File: src/rtl/acc_bcd_display.sv
// Accumulator read-out: serial double-dabble binary-to-BCD conversion feeding a
// time-multiplexed, common-anode 4-digit 7-segment display with blanking and overflow dashes.
module acc_bcd_display #(
  parameter int unsigned SCAN_DIV = 50000,
  parameter bit          BLANK_LZ = 1'b1
) (
  input  logic        clk,
  input  logic        reset,
  input  logic        load_in,
  input  logic [15:0] acc_in,
  output logic        busy_out,
  output logic [19:0] bcd_out,
  output logic        ovf_out,
  output logic [6:0]  seg_out,
  output logic [3:0]  an_out
);

  localparam logic [1:0] StIdle  = 2'd0;
  localparam logic [1:0] StShift = 2'd1;
  localparam logic [1:0] StDone  = 2'd2;

  localparam int unsigned      CntW   = $clog2(SCAN_DIV);
  localparam logic [CntW-1:0]  CntMax = CntW'(SCAN_DIV - 1);

  localparam logic [6:0] SegZero  = 7'b1000000;
  localparam logic [6:0] SegDash  = 7'b0111111;
  localparam logic [6:0] SegBlank = 7'b1111111;

  logic [1:0]      state_q, state_d;
  logic [15:0]     shift_q, shift_d;
  logic [19:0]     work_q, work_d;
  logic [4:0]      bits_q, bits_d;
  logic            busy_q, busy_d;
  logic [19:0]     bcd_q, bcd_d;
  logic            ovf_q, ovf_d;
  logic [19:0]     work_adj;

  logic [CntW-1:0] cnt_q, cnt_d;
  logic [1:0]      dig_q, dig_d;
  logic [6:0]      seg_q, seg_d;
  logic [3:0]      an_q, an_d;
  logic [3:0]      nib;
  logic            lz;

  function automatic logic [6:0] seg7(input logic [3:0] n);
    logic [6:0] s;
    case (n)
      4'd0:    s = 7'b1000000;
      4'd1:    s = 7'b1111001;
      4'd2:    s = 7'b0100100;
      4'd3:    s = 7'b0110000;
      4'd4:    s = 7'b0011001;
      4'd5:    s = 7'b0010010;
      4'd6:    s = 7'b0000010;
      4'd7:    s = 7'b1111000;
      4'd8:    s = 7'b0000000;
      4'd9:    s = 7'b0010000;
      default: s = SegBlank;
    endcase
    return s;
  endfunction

  // Add-3 correction applied to every nibble before each shift.
  always_comb begin
    work_adj = work_q;
    for (int i = 0; i < 5; i++) begin
      if (work_q[4*i +: 4] >= 4'd5) begin
        work_adj[4*i +: 4] = work_q[4*i +: 4] + 4'd3;
      end
    end
  end

  always_comb begin
    state_d = state_q;
    shift_d = shift_q;
    work_d  = work_q;
    bits_d  = bits_q;
    busy_d  = busy_q;
    bcd_d   = bcd_q;
    ovf_d   = ovf_q;
    case (state_q)
      StIdle: begin
        if (load_in) begin
          shift_d = acc_in;
          work_d  = '0;
          bits_d  = 5'd16;
          busy_d  = 1'b1;
          state_d = StShift;
        end
      end
      StShift: begin
        work_d  = {work_adj[18:0], shift_q[15]};
        shift_d = {shift_q[14:0], 1'b0};
        bits_d  = bits_q - 5'd1;
        if (bits_q == 5'd1) begin
          state_d = StDone;
        end
      end
      StDone: begin
        bcd_d   = work_q;
        ovf_d   = (work_q[19:16] != 4'd0);
        busy_d  = 1'b0;
        state_d = StIdle;
      end
      default: begin
        busy_d  = 1'b0;
        state_d = StIdle;
      end
    endcase
  end

  // Display registers are computed from next-state index and result so they never lag.
  always_comb begin
    cnt_d = cnt_q + CntW'(1);
    dig_d = dig_q;
    if (cnt_q == CntMax) begin
      cnt_d = '0;
      dig_d = dig_q + 2'd1;
    end

    nib = bcd_d[3:0];
    lz  = 1'b0;
    case (dig_d)
      2'd0: begin
        nib = bcd_d[3:0];
        lz  = 1'b0;
      end
      2'd1: begin
        nib = bcd_d[7:4];
        lz  = (bcd_d[15:4] == 12'd0);
      end
      2'd2: begin
        nib = bcd_d[11:8];
        lz  = (bcd_d[15:8] == 8'd0);
      end
      default: begin
        nib = bcd_d[15:12];
        lz  = (bcd_d[15:12] == 4'd0);
      end
    endcase

    if (ovf_d) begin
      seg_d = SegDash;
    end else if (BLANK_LZ && lz) begin
      seg_d = SegBlank;
    end else begin
      seg_d = seg7(nib);
    end
    an_d = ~(4'b0001 << dig_d);
  end

  always_ff @(posedge clk) begin
    if (reset) begin
      state_q <= StIdle;
      shift_q <= '0;
      work_q  <= '0;
      bits_q  <= '0;
      busy_q  <= 1'b0;
      bcd_q   <= '0;
      ovf_q   <= 1'b0;
      cnt_q   <= '0;
      dig_q   <= '0;
      seg_q   <= SegZero;
      an_q    <= 4'b1110;
    end else begin
      state_q <= state_d;
      shift_q <= shift_d;
      work_q  <= work_d;
      bits_q  <= bits_d;
      busy_q  <= busy_d;
      bcd_q   <= bcd_d;
      ovf_q   <= ovf_d;
      cnt_q   <= cnt_d;
      dig_q   <= dig_d;
      seg_q   <= seg_d;
      an_q    <= an_d;
    end
  end

  assign busy_out = busy_q;
  assign bcd_out  = bcd_q;
  assign ovf_out  = ovf_q;
  assign seg_out  = seg_q;
  assign an_out   = an_q;

endmodule

File: config.mk
export PLATFORM = ihp-sg13g2
export DESIGN_NAME = acc_bcd_display
export DESIGN_NICKNAME = d
export VERILOG_FILES = /design/src/rtl/acc_bcd_display.sv
export SDC_FILE = /design/constraint.sdc
export NUM_CORES = 1
export LEC_CHECK = 0
export BUFFER_PORTS_ARGS = -buffer_cell sg13g2_buf_2
export CORE_ASPECT_RATIO = 0.7
export CORE_UTILIZATION = 53
export CTS_BUF_LIST = sg13g2_buf_4 sg13g2_buf_8 sg13g2_buf_16
export DETAILED_ROUTE_END_ITERATION = 6
export PLACE_DENSITY = 0.8
export SKIP_LAST_GASP = 1
export SLEW_MARGIN = 20
export SYNTH_ARGS = -nofsm -noshare
export SYNTH_HDL_FRONTEND = slang
export SYNTH_SLANG_ARGS = --single-unit
export TNS_END_PERCENT = 20
File: constraint.sdc
create_clock -name clk -period 1.5 [get_ports clk]
set_input_delay 0.3 -clock clk [delete_from_list [all_inputs] [get_ports clk]]
set_output_delay 0.3 -clock clk [all_outputs]
set_load 0.01 [all_outputs]
---- Word level (Yosys, flattened, before mapping) ----
Memories as Yosys holds them, arrays and structs flattened.
Index checks and enable logic that the tools add are counted.
cells by class
  bitwise gates (word level) .............. 2
  magnitude comparators ................... 5
  $add $sub $neg .......................... 8
  mux-type cells .......................... 23
  equality and inequality tests ........... 8
  reduce and logical (&&, ||, !) cells .... 11
  shift-type cells ........................ 1
operators by type and width
  cell                   number
  $pmux 20 s2            1
  $mux 16                2
  $pmux 16 s2            1
  $ge 4x3->1 const B     5
  $mux 20                1
  $add 16x1->16 const B  1
  $add 4x2->4 const B    4
  $eq 16x16->1 const B   1
  $mux 4                 4
  $mux 7                 2
  $logic_not 12->1       1
  $pmux 4 s3             1
  $pmux 5 s2             1
  $logic_not 8->1        1
  $mux 2                 3
  $reduce_and 2->1       3
  $eq 5x1->1 const B     1
  $mux 5                 1
  $sub 5x1->5 const B    1
  $eq 2x1->1 const B     2
  $eq 2x2->1 const B     2
  $logic_not 2->1        2
  $logic_not 4->1        1
  $ne 2x2->1 const B     2
  13 further kinds       14
storage, ports and cells
  register bits after elaboration ......... 94
  input port bits ......................... 19
  ROM bits ................................ 112
  memories kept ........................... 1
memory list
  memory           words  bits a word  rd ports  clocked after memory_dff  write ports  RTL line  source
  (no name shown)  16     7            1         0                         0            47        case (n)

---- Depth between registers and ports, before layout ----
Gate-level depths: netlist of the first run.
An unclocked memory read counts as a cell.
  depth in word-level cells ............... 7
  gate-level depth with buffers ........... 12

---- Worst setup path before layout of the first run ----
Ideal clock, no wire load.
  path type ............................... register to register
  start point ............................. register cnt_q[1]
  end point ............................... register seg_q[0] (netlist: seg_out[0])
  clock period less this slack ............ 1.610 ns
  path slack .............................. -0.110 ns
  data arrival time ....................... 1.485 ns
  buffers on the path ..................... 3
  cell stages (with the launch flop) ...... 12
  path through ............................ dfrbpq_1 and4_1 buf_8 and3_1 buf_2 nand2_2 mux2_1 and4_1 buf_1 nor3_1 or4_1 a21oi_2
on the way
  word-level cells in the longest chain between the ends .. 7
  elaborated cells between the ends (all ways) .. 10
  classes of those cells .................. eq/ne: 3; mux: 5; reduce/logical: 1; memory: 1
ends and longest elaborated chain
  element                             RTL line  source
  start, declared                     38        logic [CntW-1:0] cnt_q, cnt_d;
  start signal, assigned              173       cnt_q <= cnt_d;
  $eq 16x16->1 (*)                    116       if (cnt_q == CntMax) begin
  $mux 2 (*)                          116
  $eq 2x2->1 (tied with other cells)  123       case (dig_d)
  $pmux 4 s3                          123
  $mem_v2 16x7                        --
  $mux 7 (*)                          144       end else if (BLANK_LZ && lz) begin
  $mux 7 (*)                          142       if (ovf_d) begin
  end signal, assigned                163       seg_q <= SegZero;
  end signal, assigned                175       seg_q <= seg_d;
  end, declared                       40        logic [6:0] seg_q, seg_d;
Mark *: on every way between the ends. The rest lies on a longest branch, timed or not.
A chain may end at the register's enable or synchronous reset.

---- Final worst setup path of the first run ----
  start point ............................. register cnt_q[1]
  end point ............................... register seg_q[2] (netlist: seg_out[2])
Same word-level chain as after synthesis.

==> flow_summary.json, run 1 <==
{
  "path_cells": "and4_1, nand3_1, buf_2, o21ai_1, a21oi_2, nor4_2, buf_2, buf_2, a21oi_1, o21ai_1, and2_1",
  "cts_made_buffers": 17,
  "holdPathEnd": "shift_q[0]",
  "violations": "fanout limit, setup timing",
  "reg2reg_to": "seg_out[2]",
  "grt_pass1_vias": 4717,
  "initial_core_util_pct": 55.5,
  "status": "complete, but fails checks",
  "grt_overflow": 0,
  "nWellTaps": 0,
  "hpwl_mm": 13.5,
  "wl_metal3_mm": 7.84,
  "cts_tree": "done",
  "crit_path_top_delay_cell": "nor4_2",
  "finalWeightedCongestion": 0.511,
  "yosys_warnings": 1,
  "clock-sinks": 94,
  "fin_crit_ps": 1720,
  "rr_worst_depth": 11,
  "final_cell_area_sq_mm": 0.0118,
  "synthFlopType": "dfrbpq_1",
  "final_max_slew_viol_count": 0,
  "min_path_cells": 3,
  "synth.avg_cell_area_sq_um": 16.1,
  "path_common_cell": "buf_2",
  "antenna_found_initial": 0,
  "wl_per_cell_um": 22.2,
  "synth_comb_area_leader": "simple AND/OR/NAND/NOR gates",
  "place_area_sq_mm": 0.0107,
  "start_kind": "flop",
  "synth_compound_area_share_pct": 13.1,
  "hold_slack_ps": 203,
  "dr.pass1.iters": 4,
  "synth_cells": 574,
  "synth_area_sq_mm": 0.00922,
  "rsz0062_at_grt": "yes",
  "diodes": 0,
  "synth_area_leaders": "dfrbpq_1, o21ai_1, nor2_1",
  "power_density_mw_per_mm2": 525,
  "muxShareOfSynthArea_pct": 4.39,
  "num_vias": 4695,
  "synth_most_common_cell": "dfrbpq_1",
  "ios": 52,
  "r2r_setup_slack_ps": -220,
  "final_core_util_pct": 70.7,
  "drt_iter0_drc": 365,
  "setup_viol": 12,
  "wl_metal2_mm": 9.44,
  "period_share_pct": 115,
  "hp-class": "input port to flop",
  "drive_above_1_share_pct": 13.1,
  "max_freq_mhz": 581,
  "max-cap-violations": 0,
  "worstHoldStart": "acc_in[0]",
  "seq_area_frac_synth_pct": 49.9,
  "synth_top_area_cell": "dfrbpq_1",
  "cp.required_ps": 1680,
  "worst_slew_pin_slew_ps": 270,
  "via_per_inst": 5.73,
  "hold_viol_final": 0,
  "synthSimpleGateAreaFrac_pct": 23.4,
  "io_buffers": 51,
  "power_uw": 6170,
  "ant_nets": 0,
  "p_leak_uw": 0.382,
  "clkTransAtPathRegs_ps": 30,
  "dieArea_sq_mm": 0.0280,
  "drc_errors": 0,
  "fin_ws_ps": -221,
  "ys_ff_latch": 94,
  "wl_metal4_um": 869,
  "core_area_sq_mm": 0.0166,
  "synth-xor-area-share_pct": 3.30,
  "grt_max_degree": 17,
  "critical_path.endpoint_type": "flop",
  "fp-row-count": 28,
  "grt_pass1_wl_mm": 29.4,
  "cts_max_level": 4,
  "worstReg2RegStart": "cnt_q[1]",
  "crit_fanout": 5,
  "slowest_delay_ps": 220,
  "drv_fanout": 1,
  "cp.arrival_ps": 1900,
  "clk_latency_ps": 300,
  "cts_max_path_buffers": 2,
  "die_h_um": 145,
  "critical_path_class": "flop to flop",
  "relSlewSlack_pct": 89.2,
  "syn_to_final_growth_pct": 27.4,
  "yosysUniqueCellTypes": 36,
  "die_w_um": 193,
  "fin_skew_ps": 6.20,
  "peakVddDrop_mv": 17.9,
  "final_net_count": 825,
  "synthDominantCellAreaShare_pct": 49.9,
  "grt_usage_pct": 8.91,
  "finalWirelength_mm": 18.1,
  "ys_top_cells_by_count": "dfrbpq_1, nor2_1, nand2_1",
  "cts_root_buf": "buf_8"
}
[power by group]
group / switching, uW / internal (uW)
clock network: 796 / 1630
logic: 163 / 97.8
registers: 21.7 / 3460
total: 980 / 5190
[worst max-delay path: cells and delay by family, from the launching register on]
family	cells	cell delay [ps]
simple gates	4	650
flops	1	180
compound gates	4	400
buf+inv	3	380
[through the flow]
stage               setup WS, ps  setup TNS, ps  std cells
finish                      -221          -1660        819
global route                -296          -2760        819
CTS                        -37.8           -224        814
detailed placement          -133           -569        766
global placement           -52.8           -106        766
floorplan                  -65.3           -122        667
[area by class of cell]
cell class              instances  area, sq um
clock buffers                  17          749
flip-flops and latches         94         4610
inverters                      15         81.6
clock inverters                15         81.6
fillers                       745         4860
repair buffers                173         1390
tie cells                      94          682
multi-input cells             411         4160
[cell families (layout without fill, tap and decap cells)]
| family | after synthesis | in the layout |
|---|---|---|
| compound gates | 125 | 125 |
| mux | 19 | 19 |
| buf+inv | 68 | 220 |
| simple gates | 246 | 246 |
| other cells | 1 | 94 |
| flops | 94 | 94 |
| xor+xnor | 21 | 21 |
[cell usage in the layout, fill, tap and decap left out, types with 24 or more instances in the layout]
cell type and count:
o21ai_1 54, buf_2 64, dfrbpq_1 92, a21oi_1 44, buf_1 107, nor2_1 63, tiehi 94, nand2b_1 24
inv_1 30, nand2_1 55
[metal layers]
metal	vias up	global-route usage [%]	share of wire, %
Metal1	2411	-	-
Metal2	2097	22.4	52
Metal3	187	14.0	43
Metal4	0	0.110	4.8
Metal5	-	0	0
[state kept, by name, indices dropped and copies added, names as in the netlist]
name	count
seg_out	7
work_q	20
state_q	2
bits_q	5
shift_q	16
an_out	4
bcd_out	20
dig_q	2
ovf_out	1
cnt_q	16
busy_out	1
[worst max-delay path by stage]
stage | start | depth (start not counted) | end
final | cnt_q[1] | 11 | seg_out[2]
after global routing | cnt_q[14] | 13 | seg_out[5]
after CTS | cnt_q[3] | 11 | seg_out[2]
after detailed placement | cnt_q[3] | 10 | seg_out[2]
after global placement | state_q[0] | 10 | seg_out[2]
after floorplan | cnt_q[0] | 11 | seg_out[0]
[timing repair]
item | 4_1_cts | 5_1_grt
setup endpoints to repair | 8 | 16
hold buffers | 0 | 0
setup buffers | 16 | 5
pin swaps | 12 | 9
gates resized for setup | 18 | 5
(Power assumes the default switching activity.)
==> run 2, diff against run 1 <==
- CELL_PAD_IN_SITES_DETAIL_PLACEMENT: not set -> 1
- CELL_PAD_IN_SITES_GLOBAL_PLACEMENT: not set -> 2
- CORE_UTILIZATION: 53 -> 36
- PLACE_DENSITY: 0.8 -> 0.83
==> flow_summary.json, run 2 (synthesis gave the netlist of run 1 again) <==
{
  "status": "complete, but fails checks",
  "violations": "fanout limit, setup timing",
  "grt_pass1_wl_mm": 31.2,
  "cts_made_buffers": 17,
  "finalWeightedCongestion": 0.487,
  "setup_viol": 7,
  "finalWirelength_mm": 20.0,
  "final_cell_mix": "buf_1, tiehi, dfrbpq_1",
  "drv_fanout": 1,
  "syn_to_final_growth_pct": 28.6,
  "initial_core_util_pct": 36.5,
  "tns_ps": -334,
  "num_vias": 4551,
  "worst_slew_pin_slew_ps": 346,
  "clkTransAtPathRegs_ps": 30,
  "cts_root_buf": "buf_8",
  "critical_path.endpoint_type": "flop",
  "max_freq_mhz": 629,
  "power_density_mw_per_mm2": 523,
  "cp.required_ps": 1670,
  "antenna_found_initial": 0,
  "nWellTaps": 0,
  "drt_iter0_drc": 208,
  "fin_skew_ps": 5.29,
  "slowest_delay_ps": 200,
  "hold_viol_final": 0,
  "final_common_cell": "buf_1",
  "crit_path_top_delay_cell": "or4_1",
  "fin_ws_ps": -90.3,
  "drive_above_1_share_pct": 15.5,
  "ctsHoldBuffers": 0,
  "peakVddDrop_mv": 7.06,
  "clk_latency_ps": 300,
  "period_share_pct": 106,
  "wl_per_cell_um": 24.6,
  "cts_max_path_buffers": 2,
  "dieArea_sq_mm": 0.0382,
  "path_cells": "and4_1, nand3_1, buf_1, nor4_1, a21oi_1, nand4_1, buf_4, nor2_1, or4_1, a21oi_2",
  "clock-sinks": 94,
  "relSlewSlack_pct": 86.2,
  "via_per_inst": 5.58,
  "nFillCells": 1778,
  "power_uw": 6200,
  "cp.arrival_ps": 1760,
  "cts_max_level": 4,
  "critical_path_class": "flop to flop",
  "rsz0062_at_grt": "yes",
  "fin_crit_ps": 1590,
  "grt_usage_pct": 7.00,
  "final_net_count": 821,
  "die_w_um": 226,
  "core_area_sq_mm": 0.0253,
  "fp-row-count": 35,
  "p_leak_uw": 0.817,
  "max-cap-violations": 0,
  "grt_max_degree": 17,
  "crit_family": "simple AND/OR/NAND/NOR gates",
  "final_max_slew_viol_count": 0,
  "grt_pass1_vias": 4792,
  "start_kind": "flop",
  "drc_errors": 0,
  "ant_nets": 0,
  "dr.pass1.iters": 4,
  "diodes": 0,
  "ios": 52,
  "cts_tree": "done",
  "critical_path_buf_inv_count": 2,
  "grt_overflow": 0,
  "crit_fanout": 7,
  "hp-class": "input port to flop",
  "hpwl_mm": 15.1,
  "io_buffers": 51,
  "die_h_um": 169
}
## run 2: cell types whose count changed in the layout (fill, tap and decap cells not counted), moves of 2 or more
cell / previous run / this run
buf_2: 64 / 67
buf_1: 107 / 95
nor3_2: 1 / 6
a21oi_2: 5 / 7
nor3_1: 15 / 10
a21oi_1: 44 / 42
buf_8: 1 / 7
## run 2: cell type report
cell class | count | area [sq um] | area share [%]
Sequential cell | 94 | 4610 | 38.9
Clock buffer | 17 | 749 | 6.32
Multi-Input combinational cell | 411 | 4210 | 35.4
Timing Repair Buffer | 169 | 1450 | 12.2
Tie cell | 94 | 682 | 5.75
Inverter | 15 | 81.6 | 0.688
Clock inverter | 15 | 81.6 | 0.688
## run 2: worst register-to-register path, stage delays in order (launching register included)
cell      delay (ps)
dfrbpq_1         180
and4_1           190
nand3_1          140
buf_1            180
nor4_1           180
a21oi_1          100
nand4_1           80
buf_4            120
nor2_1            50
or4_1            200
a21oi_2           70
## run 2: routing by layer
layer / wire, um / global-route usage [%]
Metal2: 11200 / 17.9
Metal4: 396 / 0.232
Metal3: 8410 / 10.7
Metal5: 7 / 0
## run 2: path summary, 6_finish.rpt
kind,from,end,slack [ps],depth (start not counted)
worst max register to register,cnt_q[3],seg_out[0],-90,10
worst min register to register,bcd_out[19],bcd_out[19],300,2
worst min-delay path,reset,cnt_q[3],170,2
worst max-delay path,cnt_q[3],seg_out[0],-90,10
## run 2: where the power goes
part | internal [uW] | total (uW) | switching (uW)
Sequential | 3460 | 3490 | 22.1
Clock | 1630 | 2440 | 818
Combinational | 105 | 274 | 168
Total | 5200 | 6200 | 1010
## run 2: what timing repair did
item / in CTS / in global routing
gates resized for setup: 15 / 19
endpoints found under the setup margin: 9 / 11
setup buffers: 12 / 5
pin swaps: 20 / 11
## run 2: metrics by stage
stage | instances | worst slack (ps) | utilization [%] | hold slack (ps) | cell area (sq um)
final | 815 | -90.3 | 46.9 | 167 | 11900
after global routing | 815 | -176 | 46.9 | 165 | 11900
after CTS | 810 | -40.2 | 46.4 | 164 | 11700
after detailed placement | 766 | -186 | 42.4 | 296 | 10700
after global placement | 766 | -63.6 | 42.4 | 289 | 10700
after floorplan | 667 | -65.3 | - | 259 | 9910
==> run 3, diff against run 2 <==
- CELL_PAD_IN_SITES_DETAIL_PLACEMENT: 1 -> not set
- CELL_PAD_IN_SITES_GLOBAL_PLACEMENT: 2 -> not set
- CORE_UTILIZATION: 36 -> 53
- PLACE_DENSITY: 0.83 -> 0.82
==> flow_summary.json, run 3 (synthesis gave the netlist of run 1 again) <==
{
  "final_cell_mix": "buf_1, tiehi, dfrbpq_1",
  "wl_metal2_mm": 9.47,
  "diodes": 0,
  "cts_tree": "done",
  "num_vias": 4577,
  "die_h_um": 145,
  "grt_usage_pct": 8.74,
  "drv_fanout": 1,
  "status": "complete, but fails checks",
  "peakVddDrop_mv": 15.8,
  "cts_max_path_buffers": 2,
  "syn_to_final_growth_pct": 26.7,
  "place_inst": 758,
  "grt_pass1_wl_mm": 28.4,
  "instances_no_fill": 806,
  "drt_iter0_drc": 448,
  "hold_viol_final": 0,
  "clk_latency_ps": 300,
  "cp.required_ps": 1670,
  "period_share_pct": 109,
  "final_core_util_pct": 70.3,
  "fin_skew_ps": 5.76,
  "nWellTaps": 0,
  "cts_max_level": 4,
  "setup_viol": 10,
  "relSlewSlack_pct": 82.9,
  "final_net_count": 812,
  "r2r_setup_slack_ps": -140,
  "critical_path_class": "flop to flop",
  "drive_above_1_share_pct": 12.9,
  "finalWirelength_mm": 18.1,
  "wl_metal4_um": 774,
  "drc_errors": 0,
  "die_w_um": 193,
  "p_leak_uw": 0.374,
  "fin_crit_ps": 1640,
  "final_common_cell": "buf_1",
  "cp.arrival_ps": 1810,
  "dieArea_sq_mm": 0.0280,
  "place_area_sq_mm": 0.0106,
  "initial_core_util_pct": 55.5,
  "power_uw": 6160,
  "max_freq_mhz": 609,
  "core_area_sq_mm": 0.0166,
  "power_density_mw_per_mm2": 527,
  "wl_metal3_mm": 7.84,
  "via_per_inst": 5.68,
  "rsz0062_at_grt": "yes",
  "grt_max_degree": 17,
  "cts_made_buffers": 17,
  "cts_root_buf": "buf_8",
  "fp-row-count": 28,
  "worst_slew_pin_slew_ps": 428,
  "wl_per_cell_um": 22.4,
  "antenna_found_initial": 0,
  "violations": "fanout limit, setup timing",
  "pre_cts_slack_ps": -115,
  "max-cap-violations": 0,
  "hpwl_mm": 13.7,
  "crit_fanout": 4,
  "finalWeightedCongestion": 0.518,
  "final_max_slew_viol_count": 0,
  "ios": 52,
  "fin_ws_ps": -142,
  "io_buffers": 51,
  "ant_nets": 0,
  "clkTransAtPathRegs_ps": 30,
  "critical_path.endpoint_type": "flop",
  "grt_overflow": 0,
  "final_cell_area_sq_mm": 0.0117,
  "hp-class": "input port to flop",
  "clock-sinks": 94,
  "dr.pass1.iters": 4,
  "grt_pass1_vias": 4544,
  "start_kind": "flop"
}
[run 3: per-layer routing]
layer	vias to the layer above	part of all wire (%)	global-route usage, %
Metal1	2392	-	-
Metal2	2045	52	21.7
Metal3	140	43	13.8
Metal4	0	4.3	0.297
Metal5	-	0	0
[run 3: path summary, 6_finish.rpt]
check	start	end	cells after the start
worst min register to register	bcd_out[16]	bcd_out[16]	2
worst max-delay path	cnt_q[1]	seg_out[3]	10
worst max register to register	cnt_q[1]	seg_out[3]	10
worst min-delay path	acc_in[0]	shift_q[0]	3
[run 3: layout make-up]
| class | count | area [sq um] |
|---|---|---|
| clock inverter | 15 | 81.6 |
| sequential | 94 | 4610 |
| clock buffer | 17 | 749 |
| inverter | 15 | 81.6 |
| multi-input combinational | 411 | 4160 |
| timing repair buffer | 160 | 1320 |
| fill | 795 | 4930 |
| tie | 94 | 682 |
[run 3: through the flow]
step	TNS, ps	hold slack, ps
detailed placement	-734	297
CTS	-685	171
global placement	-41.3	288
floorplan	-122	259
finish	-1080	188
global route	-2420	170
[run 3: report_power, final]
group | switching [uW] | internal [uW]
clock | 786 | 1630
combinational | 162 | 99.3
sequential | 23.0 | 3460
total | 971 | 5190
[run 3: critical path: stages (launching register included)]
cell      delay [ps]
dfrbpq_1         180
and4_1           200
nand3_1          190
buf_2            140
buf_1            120
o21ai_1          120
o21ai_1           70
o21ai_1          150
a21oi_2          130
nor2b_1          100
a21oi_1           80
[run 3: timing repair]
action / in CTS / in global routing
gates resized for setup: 5 / 11
setup endpoints to repair: 10 / 11
pin swaps: 11 / 12
hold buffers: 0 / 0
setup buffers: 8 / 8
hold endpoints to repair: 0 / 0
